`src/rtl/stopwatch_seq_if.sv`:
```
// stopwatch_seq_if: command-ROM fetch interface.
//   addr    - ROM address of the current fetch (initiator -> ROM)
//   valid   - one-cycle fetch strobe; ROM latches addr on this edge
//   rd_data - registered ROM word, valid the cycle after valid was high
// Modports: master (the sequencer), slave (the ROM).
interface stopwatch_seq_if #(
    parameter int unsigned DATA_SIZE = 3,
    parameter int unsigned ADDR_SIZE = 4
);
    logic [ADDR_SIZE-1:0] addr;
    logic                 valid;
    logic [DATA_SIZE-1:0] rd_data;

    modport master (
        output addr,
        output valid,
        input  rd_data
    );

    modport slave (
        input  addr,
        input  valid,
        output rd_data
    );
endinterface

```
`src/rtl/stopwatch_seq.sv`:
```
// stopwatch_seq: periodically fetches stopwatch commands from a command ROM and
// runs a min:sec stopwatch from them.
// Ports:
//   clk   - clock, rising edge
//   rst   - synchronous active-high reset (shared with the ROM)
//   rom   - master side of the ROM fetch interface (addr, valid, rd_data)
//   state - 00 idle, 01 run, 10 pause, 11 stop
//   sec   - seconds 0..59
//   min   - minutes 0..59
module stopwatch_seq #(
    parameter int unsigned DATA_SIZE   = 3,
    parameter int unsigned ADDR_SIZE   = 4,
    parameter int unsigned STEP_CYCLES = 8,
    parameter int unsigned TICK_CYCLES = 4
) (
    input  logic                   clk,
    input  logic                   rst,
    stopwatch_seq_if.master        rom,
    output logic [1:0]             state,
    output logic [5:0]             sec,
    output logic [5:0]             min
);

    localparam int unsigned StepW = (STEP_CYCLES > 2) ? $clog2(STEP_CYCLES) : 1;
    localparam int unsigned TickW = (TICK_CYCLES > 2) ? $clog2(TICK_CYCLES) : 1;

    localparam logic [StepW-1:0] StepLast = StepW'(STEP_CYCLES - 1);
    localparam logic [TickW-1:0] TickLast = TickW'(TICK_CYCLES - 1);

    localparam logic [DATA_SIZE-1:0] CmdIdle  = DATA_SIZE'(0);
    localparam logic [DATA_SIZE-1:0] CmdStart = DATA_SIZE'(1);
    localparam logic [DATA_SIZE-1:0] CmdPause = DATA_SIZE'(2);
    localparam logic [DATA_SIZE-1:0] CmdStop  = DATA_SIZE'(3);

    typedef enum logic [1:0] {
        StIdle  = 2'b00,
        StRun   = 2'b01,
        StPause = 2'b10,
        StStop  = 2'b11
    } state_e;

    state_e               state_q, state_d;
    logic [StepW-1:0]     step_cnt_q, step_cnt_d;
    logic [TickW-1:0]     tick_cnt_q, tick_cnt_d;
    logic [ADDR_SIZE-1:0] addr_q, addr_d;
    logic                 cmd_pending_q, cmd_pending_d;
    logic [5:0]           sec_q, sec_d;
    logic [5:0]           min_q, min_d;
    logic                 fetch;
    logic                 count_en;

    always_ff @(posedge clk) begin
        if (rst) begin
            state_q       <= StIdle;
            step_cnt_q    <= '0;
            tick_cnt_q    <= '0;
            addr_q        <= '0;
            cmd_pending_q <= 1'b0;
            sec_q         <= '0;
            min_q         <= '0;
        end else begin
            state_q       <= state_d;
            step_cnt_q    <= step_cnt_d;
            tick_cnt_q    <= tick_cnt_d;
            addr_q        <= addr_d;
            cmd_pending_q <= cmd_pending_d;
            sec_q         <= sec_d;
            min_q         <= min_d;
        end
    end

    always_comb begin
        fetch         = (step_cnt_q == StepLast);
        step_cnt_d    = fetch ? '0 : step_cnt_q + StepW'(1);
        // ROM samples the old addr on the strobe edge; its word arrives next cycle.
        addr_d        = fetch ? addr_q + ADDR_SIZE'(1) : addr_q;
        // STEP_CYCLES >= 2 guarantees a pending command never overlaps a new fetch.
        cmd_pending_d = fetch;

        state_d    = state_q;
        tick_cnt_d = tick_cnt_q;
        sec_d      = sec_q;
        min_d      = min_q;
        count_en   = (state_q == StRun);

        if (cmd_pending_q) begin
            case (rom.rd_data)
                CmdIdle: begin
                    state_d    = StIdle;
                    tick_cnt_d = '0;
                    sec_d      = '0;
                    min_d      = '0;
                    count_en   = 1'b0;
                end
                CmdStart: begin
                    if (state_q == StStop) begin
                        tick_cnt_d = '0;
                        sec_d      = '0;
                        min_d      = '0;
                    end
                    // Start while running is a no-op, so that edge still counts.
                    state_d = StRun;
                end
                CmdPause: begin
                    if (state_q == StRun) begin
                        state_d  = StPause;
                        count_en = 1'b0;
                    end
                end
                CmdStop: begin
                    if (state_q == StRun || state_q == StPause) begin
                        state_d    = StStop;
                        tick_cnt_d = '0;
                        count_en   = 1'b0;
                    end
                end
                default: begin
                end
            endcase
        end

        if (count_en) begin
            if (tick_cnt_q == TickLast) begin
                tick_cnt_d = '0;
                if (sec_q == 6'd59) begin
                    sec_d = '0;
                    min_d = (min_q == 6'd59) ? 6'd0 : min_q + 6'd1;
                end else begin
                    sec_d = sec_q + 6'd1;
                end
            end else begin
                tick_cnt_d = tick_cnt_q + TickW'(1);
            end
        end
    end

    assign rom.addr  = addr_q;
    assign rom.valid = fetch;
    assign state     = state_q;
    assign sec       = sec_q;
    assign min       = min_q;

endmodule
```
`src/flat_wrapper.sv`:
```
// flat-port wrapper written by rule: the top's interface ports become plain ports
module stopwatch_seq_flat 
#(
    parameter int unsigned DATA_SIZE   = 3,
    parameter int unsigned ADDR_SIZE   = 4,
    parameter int unsigned STEP_CYCLES = 8,
    parameter int unsigned TICK_CYCLES = 4
)
  (clk, rst, state, sec, min, rom_addr, rom_valid, rom_rd_data);
  stopwatch_seq_if #(.DATA_SIZE(DATA_SIZE), .ADDR_SIZE(ADDR_SIZE)) rom_i ();
  input  logic clk;
  input  logic rst;
  output logic [1:0] state;
  output logic [5:0] sec;
  output logic [5:0] min;
  output wire logic [$bits(rom_i.addr)-1:0] rom_addr;
  output wire logic [$bits(rom_i.valid)-1:0] rom_valid;
  input wire logic [$bits(rom_i.rd_data)-1:0] rom_rd_data;
  assign rom_addr = rom_i.addr;
  assign rom_valid = rom_i.valid;
  assign rom_i.rd_data = rom_rd_data;
  stopwatch_seq #(.DATA_SIZE(DATA_SIZE), .ADDR_SIZE(ADDR_SIZE), .STEP_CYCLES(STEP_CYCLES), .TICK_CYCLES(TICK_CYCLES)) u_core (.clk(clk), .rst(rst), .rom(rom_i), .state(state), .sec(sec), .min(min));
endmodule
```
`config.mk`:
```
export PLATFORM = ihp-sg13g2
export DESIGN_NAME = stopwatch_seq_flat
export DESIGN_NICKNAME = d
export VERILOG_FILES = /design/src/rtl/stopwatch_seq_if.sv /design/src/rtl/stopwatch_seq.sv /design/src/flat_wrapper.sv
export SDC_FILE = /design/constraint.sdc
export NUM_CORES = 1
export LEC_CHECK = 0
export ABC_AREA = 1
export BUFFER_PORTS_ARGS = -buffer_cell sg13g2_buf_2
export CAP_MARGIN = 40
export CORE_MARGIN = 20
export CORE_UTILIZATION = 40
export DETAILED_ROUTE_END_ITERATION = 7
export GPL_TIMING_DRIVEN = 0
export HOLD_SLACK_MARGIN = 0.15
export MAX_ROUTING_LAYER = Metal4
export SYNTH_ARGS = -nofsm -noshare
export SYNTH_HDL_FRONTEND = slang
export SYNTH_SLANG_ARGS = --single-unit
```
`constraint.sdc`:
```
create_clock -name clk -period 1.05 [get_ports clk]
set_clock_uncertainty 0.15 [all_clocks]
set_input_delay 0.105 -clock clk [delete_from_list [all_inputs] [get_ports clk]]
set_output_delay 0.105 -clock clk [all_outputs]
set_load 0.01 [all_outputs]
```
======== After elaboration in Yosys (flattened, before gate mapping) ========
Index checks and enable logic that the tools add are counted.
Widths: inputs -> output; s select.
cells by class
  add/sub/neg operators ................... 5
  multipliers ............................. 0
  div/mod/pow operators ................... 0
  magnitude comparators ................... 0
  equality and inequality tests ........... 14
  shift operators ......................... 0
  multiplexer cells ....................... 25
  bitwise gates (word level) .............. 0
  reductions and logical operators ........ 9
operators by type and width
  kind                 number
  $mux 6               11
  $pmux 6 s2           2
  $mux 2               7
  $add 6x1->6 const B  2
  $eq 6x6->1 const B   2
  $pmux 2 s4           1
  $reduce_and 4->1     2
  $reduce_bool 4->1    2
  $eq 2x2->1 const B   3
  $eq 3x2->1 const B   2
  $ne 3x1->1 const B   2
  $pmux 2 s3           1
  $add 4x1->4 const B  1
  $ne 2x1->1 const B   2
  $reduce_or 2->1      2
  $add 3x1->3 const B  1
  $eq 3x1->1 const B   1
  $eq 3x3->1 const B   1
  $logic_not 3->1      1
  $add 2x1->2 const B  1
  $eq 2x1->1 const B   1
  $mux 1               2
  $pmux 1 s2           1
  $reduce_bool 2->1    1
  $logic_or 1x1->1     1
word-level totals
  bits in registers ....................... 24
  bits in latches ......................... 0
  memory bits (writable) .................. 0
  memory bits (read-only) ................. 0
  input port bits ......................... 5
  output and inout port bits .............. 19
  word-level logic and storage cells ...... 60
  memories ................................ 0

======== Depth between registers and ports, before layout ========
Gate-level depths: netlist (run 1).
  depth after elaboration ................. 7
  gate-level depth with buffers ........... 9
  depth with buffers taken out ............ 9

======== Worst setup path after synthesis (run 1) ========
Ideal clock, no wire load.
  path kind ............................... register -> register
  start point ............................. register u_core.state_q[0], in the netlist u_core.state[0]
  end point ............................... register u_core.min_q[5], in the netlist u_core.min[5]
  arrival time ............................ 852 ps
  data required time ...................... 779 ps
  slack ................................... -73 ps
  stages on the path, launching flop included .. 9
  path buffers ............................ 0
  cells stage by stage .................... dfrbpq_1 > inv_2 > nor2_2 > nand3_1 > nor2b_2 > nand2_2 > nand2_1 > nand2_1 > nor2_1
between the ends
  cells in the longest elaborated chain, start to end .. 7
RTL lines
  element                 RTL line              source
  start, declared         stopwatch_seq.sv:42   state_e state_q, state_d;
  start signal, assigned  stopwatch_seq.sv:54   state_q <= StIdle;
  start signal, assigned  stopwatch_seq.sv:62   state_q <= state_d;
  $eq 2x2->1              stopwatch_seq.sv:96   if (state_q == StStop) begin
  $mux 6                  stopwatch_seq.sv:96
  $pmux 6 s2              stopwatch_seq.sv:87   case (rom.rd_data)
  $mux 6                  stopwatch_seq.sv:86   if (cmd_pending_q) begin
  $mux 6                  stopwatch_seq.sv:125  if (sec_q == 6'd59) begin
  $mux 6                  stopwatch_seq.sv:123  if (tick_cnt_q == TickLast) begin
  $mux 6 *                stopwatch_seq.sv:122  if (count_en) begin
  end signal, assigned    stopwatch_seq.sv:68   min_q <= min_d;
  end, declared           stopwatch_seq.sv:48   logic [5:0] min_q, min_d;
Mark *: on every way between the ends. The rest lies on a longest branch, timed or not.
A chain may end at the register's enable or synchronous reset.

======== Worst setup path after layout (run 1) ========
  start point ............................. register u_core.cmd_pending_q
  end point ............................... register u_core.sec_q[4], in the netlist u_core.sec[4]
between the ends
  cells in the longest elaborated chain, start to end .. 3
RTL lines
  element                 RTL line              source
  start, declared         stopwatch_seq.sv:46   logic cmd_pending_q, cmd_pending_d;
  start signal, assigned  stopwatch_seq.sv:66   cmd_pending_q <= cmd_pending_d;
  $mux 6                  stopwatch_seq.sv:86
  $mux 6                  stopwatch_seq.sv:123
  $mux 6 *                stopwatch_seq.sv:122
  end signal, assigned    stopwatch_seq.sv:59   sec_q <= '0;
  end signal, assigned    stopwatch_seq.sv:67   sec_q <= sec_d;
  end, declared           stopwatch_seq.sv:47   logic [5:0] sec_q, sec_d;
Marked as above.

==> flow_metrics.env, run 1 <==
export IMPL_status="complete, but fails checks"
export IMPL_violations="setup timing"
export IMPL_num_io_pins=24
export IMPL_std_cell_rows=19
export IMPL_crit_arrival_ns=1.08
export IMPL_synth_xor_area_frac=0.0183
export IMPL_place_congestion=0.608
export IMPL_dp_hpwl_um=3530
export IMPL_max_stage_delay_ns=0.20
export IMPL_drv_cap=0
export IMPL_placedCellCount=218
export IMPL_synth_comb_area_leader="simple AND/OR/NAND/NOR gates"
export IMPL_area_growth_pct=45.5
export IMPL_rsz0062_at_grt="true"
export IMPL_synth_compound_area_frac=0.112
export IMPL_crit_fanout=3
export IMPL_fill_cells=294
export IMPL_layout_commonest_cell="buf_1"
export IMPL_coreArea_um2=5520
export IMPL_finalHoldViolations=0
export IMPL_grt_usage=0.0697
export IMPL_clk_latency_ns=0.19
export IMPL_overflow=0
export IMPL_setup_slack_ns=-0.112
export IMPL_multi_input_area_um2=1210
export IMPL_power_density_nw_per_um2=509
export IMPL_h_tree_depth=2
export IMPL_register_area_um2=1200
export IMPL_drt_iter0_drc=113
export IMPL_vias=1389
export IMPL_critPathLaunchType="flop"
export IMPL_dieArea_um2=13700
export IMPL_initial_core_util=0.432
export IMPL_hold_path_class="in2reg"
export IMPL_path_cells="inv_2 > nor2_2 > nand2_2 > nand3_1 > buf_2 > inv_4 > nor2_2 > nand2_1 > a21oi_1"
export IMPL_mostFrequentLayoutCells="buf_1 (33), buf_2 (27), tiehi (24)"
export IMPL_clock_fmax_ghz=0.861
export IMPL_clockRootBuffer="buf_4"
export IMPL_grt_max_degree=9
export IMPL_crit_type="reg2reg"
export IMPL_required_ns=0.97
export IMPL_antenna_found_initial=0
export IMPL_synth_cells=170
export IMPL_grt_pass1_vias=1225
export IMPL_worst_pin_slew_ns=0.161
export IMPL_fanout_violations=0
export IMPL_slew_headroom=0.936
export IMPL_irDropWorstVdd_mv=5.33
export IMPL_yosysWarnings=1
export IMPL_wirelength_um=5290
export IMPL_cts_num_sinks=24
export IMPL_clockBufferDepth=2
export IMPL_numPortBuffers=22
export IMPL_drive_above_1_share=0.380
export IMPL_wl_per_cell_um=19.9
export IMPL_drc_errors=0
export IMPL_grt_pass1_wl_um=7790
export IMPL_antenna_left=0
export IMPL_cpMostUsedCell="nor2_2"
export IMPL_drv_slew=0
export IMPL_synth_seq_cells=24
export IMPL_worstSetupEndpointType="flop"
export IMPL_setup_viol=14
export IMPL_tap_cells=0
export IMPL_hold_ws_ns=0.0782
export IMPL_crit_path_top_delay_cell="dfrbpq_2"
export IMPL_leakagePower_nw=146
export IMPL_path_clk_slew_ns=0.05
export IMPL_synthMuxAreaShare=0
export IMPL_insertedDiodeCount=0
export IMPL_die_h_um=117
export IMPL_cts_made_buffers=5
export IMPL_first_pass_iters=4
export IMPL_final_nets=270
export IMPL_cts_tree="built"
export IMPL_fin_util=0.629
export IMPL_ys_seq_area_frac=0.493
export IMPL_synth_cell_types=22
export IMPL_period_needed_ns=1.16
export IMPL_die_w_um=117
export IMPL_vias_per_cell=5.22
export IMPL_layout_cells_non_filler=266
export IMPL_synthSimpleGateAreaFrac=0.307
export IMPL_netlist_area_um2=2380
export IMPL_post_route_period_util=1.11
export IMPL_syn_avg_cell_area_um2=14.0
area by class of cell:
| type | count | share of cell area |
|---|---|---|
| multi-input cells | 122 | 0.348 |
| inverters | 21 | 0.0424 |
| tie cells | 24 | 0.0502 |
| plain buffers | 2 | 0.00889 |
| flip-flops and latches | 24 | 0.346 |
| repair buffers | 65 | 0.177 |
| clock buffers | 8 | 0.0272 |
where the power goes:
group / switching [mW] / internal (mW)
Combinational: 0.0497 / 0.0411
Clock: 0.202 / 0.208
Sequential: 0.00945 / 1.26
Total: 0.262 / 1.51
state kept, by name, summed over array words and instances (netlist names):
register / count
u_core.min: 6
u_core.tick_cnt_q: 2
u_core.sec: 6
u_core.step_cnt_q: 3
u_core.rom.addr: 4
u_core.state: 2
u_core.cmd_pending_q: 1
cell usage after synthesis:
cell | count | share of area
and3_1 | 1 | 0.0053
nor3_1 | 5 | 0.019
nor2b_1 | 3 | 0.011
nor2_1 | 27 | 0.082
a21o_1 | 3 | 0.016
nand2_2 | 3 | 0.014
buf_1 | 1 | 0.0030
inv_8 | 1 | 0.0076
tiehi | 1 | 0.0030
buf_8 | 1 | 0.0099
xor2_1 | 3 | 0.018
nor2_2 | 1 | 0.0046
nor2b_2 | 1 | 0.0053
nand2_1 | 33 | 0.10
inv_1 | 19 | 0.043
inv_2 | 1 | 0.0030
o21ai_1 | 6 | 0.023
dfrbpq_1 | 24 | 0.49
a21oi_1 | 18 | 0.068
nand2b_1 | 3 | 0.011
a22oi_1 | 1 | 0.0046
nand3_1 | 14 | 0.053
path summary, 6_finish.rpt:
path / start / to / slack [ns] / cells past startpoint
worst max register to register: u_core.cmd_pending_q$_SDFF_PP0_ / u_core.sec[4]$_SDFF_PP0_ / -0.11 / 9
worst min register to register: u_core.step_cnt_q[2]$_SDFF_PP0_ / u_core.step_cnt_q[2]$_SDFF_PP0_ / 0.16 / 2
worst min-delay path: rom_rd_data[1] / u_core.state[1]$_SDFFE_PP0P_ / 0.08 / 5
worst max-delay path: u_core.cmd_pending_q$_SDFF_PP0_ / u_core.sec[4]$_SDFF_PP0_ / -0.11 / 9
metal layers:
metal   part of all wire  vias to the layer above  GRT usage  routed length (um)
Metal1                 -                      735          -                   -
Metal2              0.61                      613      0.142                3200
Metal3              0.36                       41     0.0673                1920
Metal4             0.031                        0   0.000688                 163
Metal5                 0                        -          -                   0
cell families (layout without fill, tap and decap cells):
| logic type | after synthesis | count (layout) |
|---|---|---|
| flip-flops | 24 | 24 |
| AND/OR/NAND/NOR | 91 | 91 |
| buffers and inverters | 23 | 96 |
| AO/OA/AOI/OAI | 28 | 28 |
| other | 1 | 24 |
| XOR/XNOR | 3 | 3 |
timing repair:
action                     4_1_cts  5_1_grt
setup endpoints to repair       14       20
resized for setup               40       24
hold endpoints to repair         6        7
setup buffers                   15       19
hold buffers                     2        4
pin swaps                       11       17
worst max-delay path: cells and delay by family, from the launching register on:
family | cells | cell delay [ns]
AND/OR/NAND/NOR | 5 | 0.41
flip-flops | 1 | 0.20
buffers and inverters | 3 | 0.21
AO/OA/AOI/OAI | 1 | 0.08
through the flow:
step           setup TNS, ns  power, mW  setup slack (ns)  cell area, um^2
2_1_floorplan         -0.129       1.32           -0.0346             2560
3_3_place_gp           -1.58       1.34            -0.187             2760
3_5_place_dp           -3.09       1.34            -0.253             2780
4_1_cts               -0.398       1.76           -0.0610             3170
5_1_grt                -1.65       1.82            -0.153             3470
6_report              -0.720       1.77            -0.112             3470
(Power assumes the default switching activity.)
==> run 2, diff against run 1 <==
--- a/config.mk
+++ b/config.mk
@@ -14,6 +14,7 @@
 export GPL_TIMING_DRIVEN = 0
 export HOLD_SLACK_MARGIN = 0.15
 export MAX_ROUTING_LAYER = Metal4
+export PLACE_DENSITY = 0.72
 export SYNTH_ARGS = -nofsm -noshare
 export SYNTH_HDL_FRONTEND = slang
 export SYNTH_SLANG_ARGS = --single-unit
==> constraint.sdc (replaced) <==
create_clock -name clk -period 1.4 [get_ports clk]
set_clock_uncertainty 0.15 [all_clocks]
set_input_delay 0.14 -clock clk [delete_from_list [all_inputs] [get_ports clk]]
set_output_delay 0.14 -clock clk [all_outputs]
set_load 0.01 [all_outputs]
==> run 2 against run 1 <==
Compared with the run above: the flow now finishes without violations; via count decreased by 16%; highest routed layer unchanged; largest cell class is now registers; clock power down 34%; cell count fell by 12%; sequential power down 25%.
==> flow_metrics.env, run 2 (synthesized netlist as in run 1, its figures left out) <==
export IMPL_status="finished, final reports clean"
export IMPL_num_io_pins=24
export IMPL_seqPwrFrac=0.742
export IMPL_crit_fanout=4
export IMPL_power_density_nw_per_um2=424
export IMPL_area_growth_pct=26.3
export IMPL_initial_core_util=0.432
export IMPL_placed_cell_area_um2=2770
export IMPL_cp_top_family="buffers and inverters"
export IMPL_die_w_um=117
export IMPL_dp_hpwl_um=3220
export IMPL_use_metal4=0
export IMPL_crit_type="in2reg"
export IMPL_required_ns=1.32
export IMPL_dieArea_um2=13700
export IMPL_rsz0062_at_grt="false"
export IMPL_numPortBuffers=22
export IMPL_busiest_layer="Metal2"
export IMPL_vias_per_cell=5.03
export IMPL_hold_path_class="in2reg"
export IMPL_clockRootBuffer="buf_4"
export IMPL_drive_above_1_share=0.167
export IMPL_finalHoldViolations=0
export IMPL_layout_cells_non_filler=233
export IMPL_max_stage_delay_ns=0.38
export IMPL_grt_pass1_wl_um=6940
export IMPL_placedCellCount=218
export IMPL_drt_iter0_drc=40
export IMPL_crit_arrival_ns=1.22
export IMPL_die_h_um=117
export IMPL_std_cell_rows=19
export IMPL_cts_num_sinks=24
export IMPL_mostFrequentLayoutCells="nand2_1 (33), nor2_1 (27), tiehi (24)"
export IMPL_insertedDiodeCount=0
export IMPL_use_metal2=0.110
export IMPL_tap_cells=0
export IMPL_first_pass_iters=4
export IMPL_p_sw_frac=0.138
export IMPL_fanout_violations=0
export IMPL_setup_viol=0
export IMPL_h_tree_depth=2
export IMPL_coreArea_um2=5520
export IMPL_grt_pass1_vias=1257
export IMPL_cts_made_buffers=5
export IMPL_antenna_found_initial=0
export IMPL_fin_util=0.546
export IMPL_leakagePower_nw=163
export IMPL_slew_headroom=0.928
export IMPL_hold_ws_ns=0.139
export IMPL_power_frac_clock=0.210
export IMPL_metal3_usage=0.0712
export IMPL_clock_fmax_ghz=0.770
export IMPL_overflow=0
export IMPL_final_nets=240
export IMPL_cts_tree="built"
export IMPL_post_route_period_util=0.928
export IMPL_drv_slew=0
export IMPL_cpMostUsedCell="dlygate4sd3_1"
export IMPL_wl_per_cell_um=17.5
export IMPL_power_frac_comb=0.047
export IMPL_cp_num_buf_inv=3
export IMPL_layout_commonest_cell="nand2_1"
export IMPL_setup_tns_ns=0
export IMPL_path_cells="buf_2 > dlygate4sd3_1 > nand3_1 > nand2_1 > dlygate4sd3_1 > a21oi_1"
export IMPL_worstSetupEndpointType="flop"
export IMPL_grt_usage=0.0614
export IMPL_drv_cap=0
export IMPL_crit_path_top_delay_cell="dlygate4sd3_1"
export IMPL_clockBufferDepth=2
export IMPL_antenna_left=0
export IMPL_irDropWorstVdd_mv=2.45
export IMPL_grt_max_degree=9
export IMPL_path_clk_slew_ns=0.04
export IMPL_vias=1173
export IMPL_intPower_mw=1.10
export IMPL_wirelength_um=4070
export IMPL_drc_errors=0
export IMPL_post_route_cell_area_um2=3010
export IMPL_period_needed_ns=1.30
export IMPL_place_congestion=0.591
export IMPL_clk_latency_ns=0.19
export IMPL_worst_pin_slew_ns=0.181
export IMPL_p_switching_uw=176
export IMPL_critPathLaunchType="input pin"
## run 2: final timing paths
path	startpoint	end	slack, ns	depth (start not counted)
max	rom_rd_data[0]	u_core.state[1]$_SDFFE_PP0P_	0.10	6
min	rom_rd_data[2]	u_core.state[0]$_SDFFE_PP0P_	0.14	6
min reg2reg	u_core.step_cnt_q[2]$_SDFF_PP0_	u_core.step_cnt_q[2]$_SDFF_PP0_	0.15	2
max reg2reg	u_core.sec[3]$_SDFF_PP0_	u_core.min[5]$_SDFF_PP0_	0.13	7
## run 2: power groups by stage
stage	logic [mW]	registers (mW)	clock network [mW]
floorplan	0.0284	0.960	0
global placement	0.0448	0.960	0
detailed placement	0.0472	0.960	0
CTS	0.0596	0.948	0.280
global route	0.0689	0.949	0.304
finish	0.0602	0.948	0.269
## run 2: area by class of cell
type                            instances  area (um^2)
Fill cell                             337         2510
Sequential cell                        24         1180
Multi-Input combinational cell        122         1050
Timing Repair Buffer                   35          377
Tie cell                               24          174
Inverter                               21          129
Clock buffer                            5         72.6
Buffer                                  2         30.8
## run 2: per-layer routing
metal	share of wire	wire length [um]
Metal2	0.53	2170
Metal3	0.44	1800
Metal4	0.025	102
Metal5	0	0
## run 2: what timing repair did
item,4_1_cts,5_1_grt
endpoints found under the setup margin,0,9
endpoints found under the hold margin,5,1
hold buffers,11,1
gates resized for setup,0,4
setup buffers,0,1
## run 2: through the flow
step,power (mW),setup WS [ns]
2_1_floorplan,0.988,0.277
3_5_place_dp,1.01,0.0787
4_1_cts,1.29,0.0378
3_3_place_gp,1.00,0.0851
6_report,1.28,0.101
5_1_grt,1.32,0.0339
## run 2: worst reg2reg max path, stage by stage (launching register included)
cell	delay, ns
dfrbpq_1	0.23
nand3_1	0.12
nor2_1	0.15
nor2b_2	0.17
buf_2	0.15
nor2_1	0.06
a21oi_1	0.08
nor2_1	0.05
==> run 3, diff against run 2 <==
--- a/config.mk
+++ b/config.mk
@@ -5,7 +5,6 @@
 export SDC_FILE = /design/constraint.sdc
 export NUM_CORES = 1
 export LEC_CHECK = 0
-export ABC_AREA = 1
 export BUFFER_PORTS_ARGS = -buffer_cell sg13g2_buf_2
 export CAP_MARGIN = 40
 export CORE_MARGIN = 20
==> run 3 against run 2 <==
Compared with the run above: sequential share of layout area rose by 1.2 points; critical path type unchanged; via count fell by 0.94%; clock power rose by 2%; first-iteration DRC count rose by 120%; routed wire length rose by 4.8%.
==> flow_metrics.env, run 3 <==
export IMPL_mostFrequentLayoutCells="buf_2 (25), dfrbpq_1 (24), tiehi (24)"
export IMPL_first_pass_iters=4
export IMPL_drive_above_1_share=0.164
export IMPL_coreArea_um2=5410
export IMPL_finalHoldViolations=0
export IMPL_hold_ws_ns=0.154
export IMPL_wirelength_um=4270
export IMPL_synth_most_common_cell="dfrbpq_1"
export IMPL_slew_headroom=0.897
export IMPL_fin_util=0.538
export IMPL_path_cells="buf_2 > dlygate4sd3_1 > nor2b_2 > a22oi_1 > a21oi_1 > dlygate4sd3_1"
export IMPL_hold_path_class="reg2reg"
export IMPL_crit_arrival_ns=1.27
export IMPL_cts_resized=0
export IMPL_cts_made_buffers=5
export IMPL_synthFlopType="dfrbpq_1"
export IMPL_die_h_um=116
export IMPL_yosysWarnings=1
export IMPL_clk_latency_ns=0.19
export IMPL_clockBufferDepth=2
export IMPL_drc_errors=0
export IMPL_crit_fanout=5
export IMPL_path_clk_slew_ns=0.04
export IMPL_std_cell_rows=19
export IMPL_antenna_found_initial=0
export IMPL_h_tree_depth=2
export IMPL_tap_cells=0
export IMPL_synth_seq_cells=24
export IMPL_yosysTopAreaCellShare=0.509
export IMPL_drt_iter0_drc=89
export IMPL_irDropWorstVdd_mv=4.35
export IMPL_ys_seq_area_frac=0.509
export IMPL_power_density_nw_per_um2=430
export IMPL_post_synth_top_area_cell="dfrbpq_1"
export IMPL_setup_slack_ns=0.0594
export IMPL_antenna_left=0
export IMPL_dp_hpwl_um=3250
export IMPL_crit_type="in2reg"
export IMPL_vias=1162
export IMPL_status="finished, final reports clean"
export IMPL_total_power_mw=1.25
export IMPL_place_congestion=0.616
export IMPL_yosys_top_cells_area="dfrbpq_1 (51%), o21ai_1 (5.5%), nor2_1 (3.8%)"
export IMPL_synth_common_cells="dfrbpq_1 (24), o21ai_1 (14), nor2_1 (12)"
export IMPL_final_nets=214
export IMPL_placed_cell_area_um2=2690
export IMPL_setup_tns_ns=0
export IMPL_layout_commonest_cell="buf_2"
export IMPL_clockRootBuffer="buf_4"
export IMPL_cpMostUsedCell="dlygate4sd3_1"
export IMPL_initial_core_util=0.427
export IMPL_required_ns=1.33
export IMPL_period_needed_ns=1.34
export IMPL_syn_avg_cell_area_um2=16.2
export IMPL_insertedDiodeCount=0
export IMPL_dieArea_um2=13500
export IMPL_grt_pass1_vias=1136
export IMPL_synth_cells=143
export IMPL_max_stage_delay_ns=0.41
export IMPL_netlist_area_um2=2310
export IMPL_cts_tree="built"
export IMPL_rsz0062_at_grt="false"
export IMPL_clock_fmax_ghz=0.746
export IMPL_num_io_pins=24
export IMPL_area_growth_pct=26.0
export IMPL_setup_viol=0
export IMPL_worstSetupEndpointType="flop"
export IMPL_synth_cell_types=30
export IMPL_worst_pin_slew_ns=0.258
export IMPL_grt_max_degree=9
export IMPL_post_route_cell_area_um2=2910
export IMPL_drv_slew=0
export IMPL_fanout_violations=0
export IMPL_cts_num_sinks=24
export IMPL_critPathLaunchType="input pin"
export IMPL_post_route_period_util=0.958
export IMPL_wl_per_cell_um=20.6
export IMPL_detailedPlace_worstSlack_ns=0.0664
export IMPL_placedCellCount=190
export IMPL_grt_pass1_wl_um=6890
export IMPL_leakagePower_nw=170
export IMPL_die_w_um=116
export IMPL_numPortBuffers=22
export IMPL_fill_cells=303
export IMPL_overflow=0
export IMPL_crit_path_top_delay_cell="dlygate4sd3_1"
export IMPL_grt_usage=0.0625
export IMPL_vias_per_cell=5.61
export IMPL_drv_cap=0
export IMPL_layout_cells_non_filler=207
run 3: cell types whose count changed in the layout (fill, tap and decap cells not counted), moves of 3 or more:
cell           delta
nor2_1           -15
o21ai_1           +8
buf_1             +5
nand2_2           -3
nand4_1           +5
dlygate4sd3_1     -3
a21oi_1           -8
and2_1            +8
nand2_1          -23
nand3_1           -8
inv_1            -10
xnor2_1           +4
run 3: worst paths after layout:
path | from | endpoint | slack, ns | cells past startpoint
setup reg to reg | u_core.state[0]$_SDFFE_PP0P_ | u_core.sec[2]$_SDFF_PP0_ | 0.08 | 6
hold reg to reg | u_core.step_cnt_q[0]$_SDFF_PP0_ | u_core.step_cnt_q[0]$_SDFF_PP0_ | 0.15 | 1
setup / recovery | rom_rd_data[1] | u_core.state[0]$_SDFFE_PP0P_ | 0.06 | 6
hold / removal | u_core.step_cnt_q[0]$_SDFF_PP0_ | u_core.step_cnt_q[0]$_SDFF_PP0_ | 0.15 | 1
run 3: where the power goes:
group / total, mW / switching [mW] / internal, mW
registers: 0.937 / 0.00387 / 0.933
clock network: 0.274 / 0.142 / 0.132
logic: 0.0410 / 0.0244 / 0.0166
total: 1.25 / 0.170 / 1.08
run 3: area by class of cell:
type	instances	area (um^2)	area share
clock buffers	5	72.6	0.0249
repair buffers	36	361	0.124
inverters	9	49.0	0.0168
tie cells	24	174	0.0599
flip-flops and latches	24	1180	0.404
plain buffers	4	29.0	0.00998
multi-input cells	105	1050	0.360
run 3: cells by family (layout without fill, tap and decap cells):
logic type	after synthesis	in the layout	synth area share
mux	1	1	0.00786
flops	24	24	0.509
compound gates	30	30	0.129
xor+xnor	8	8	0.0503
simple gates	66	66	0.267
buf+inv	13	54	0.0338
other cells	1	24	0.00314
run 3: metal layers:
metal / share of wire / global-route usage / wire length, um
Metal2: 0.61 / 0.130 / 2600
Metal3: 0.36 / 0.0591 / 1560
Metal4: 0.026 / 0 / 112
Metal5: 0 / - / 0
run 3: worst max-delay path, delay by kind of cell:
kind	cells	cell delay, ns
buffers and inverters	3	0.85
AOI/OAI and AO/OA	2	0.18
and+or+nand+nor	1	0.10
run 3: repair_timing:
| action | 4_1_cts | 5_1_grt |
|---|---|---|
| endpoints found under the hold margin | 4 | 0 |
| setup buffers | 0 | 6 |
| setup endpoints to repair | 0 | 5 |
| hold buffers | 6 | 0 |
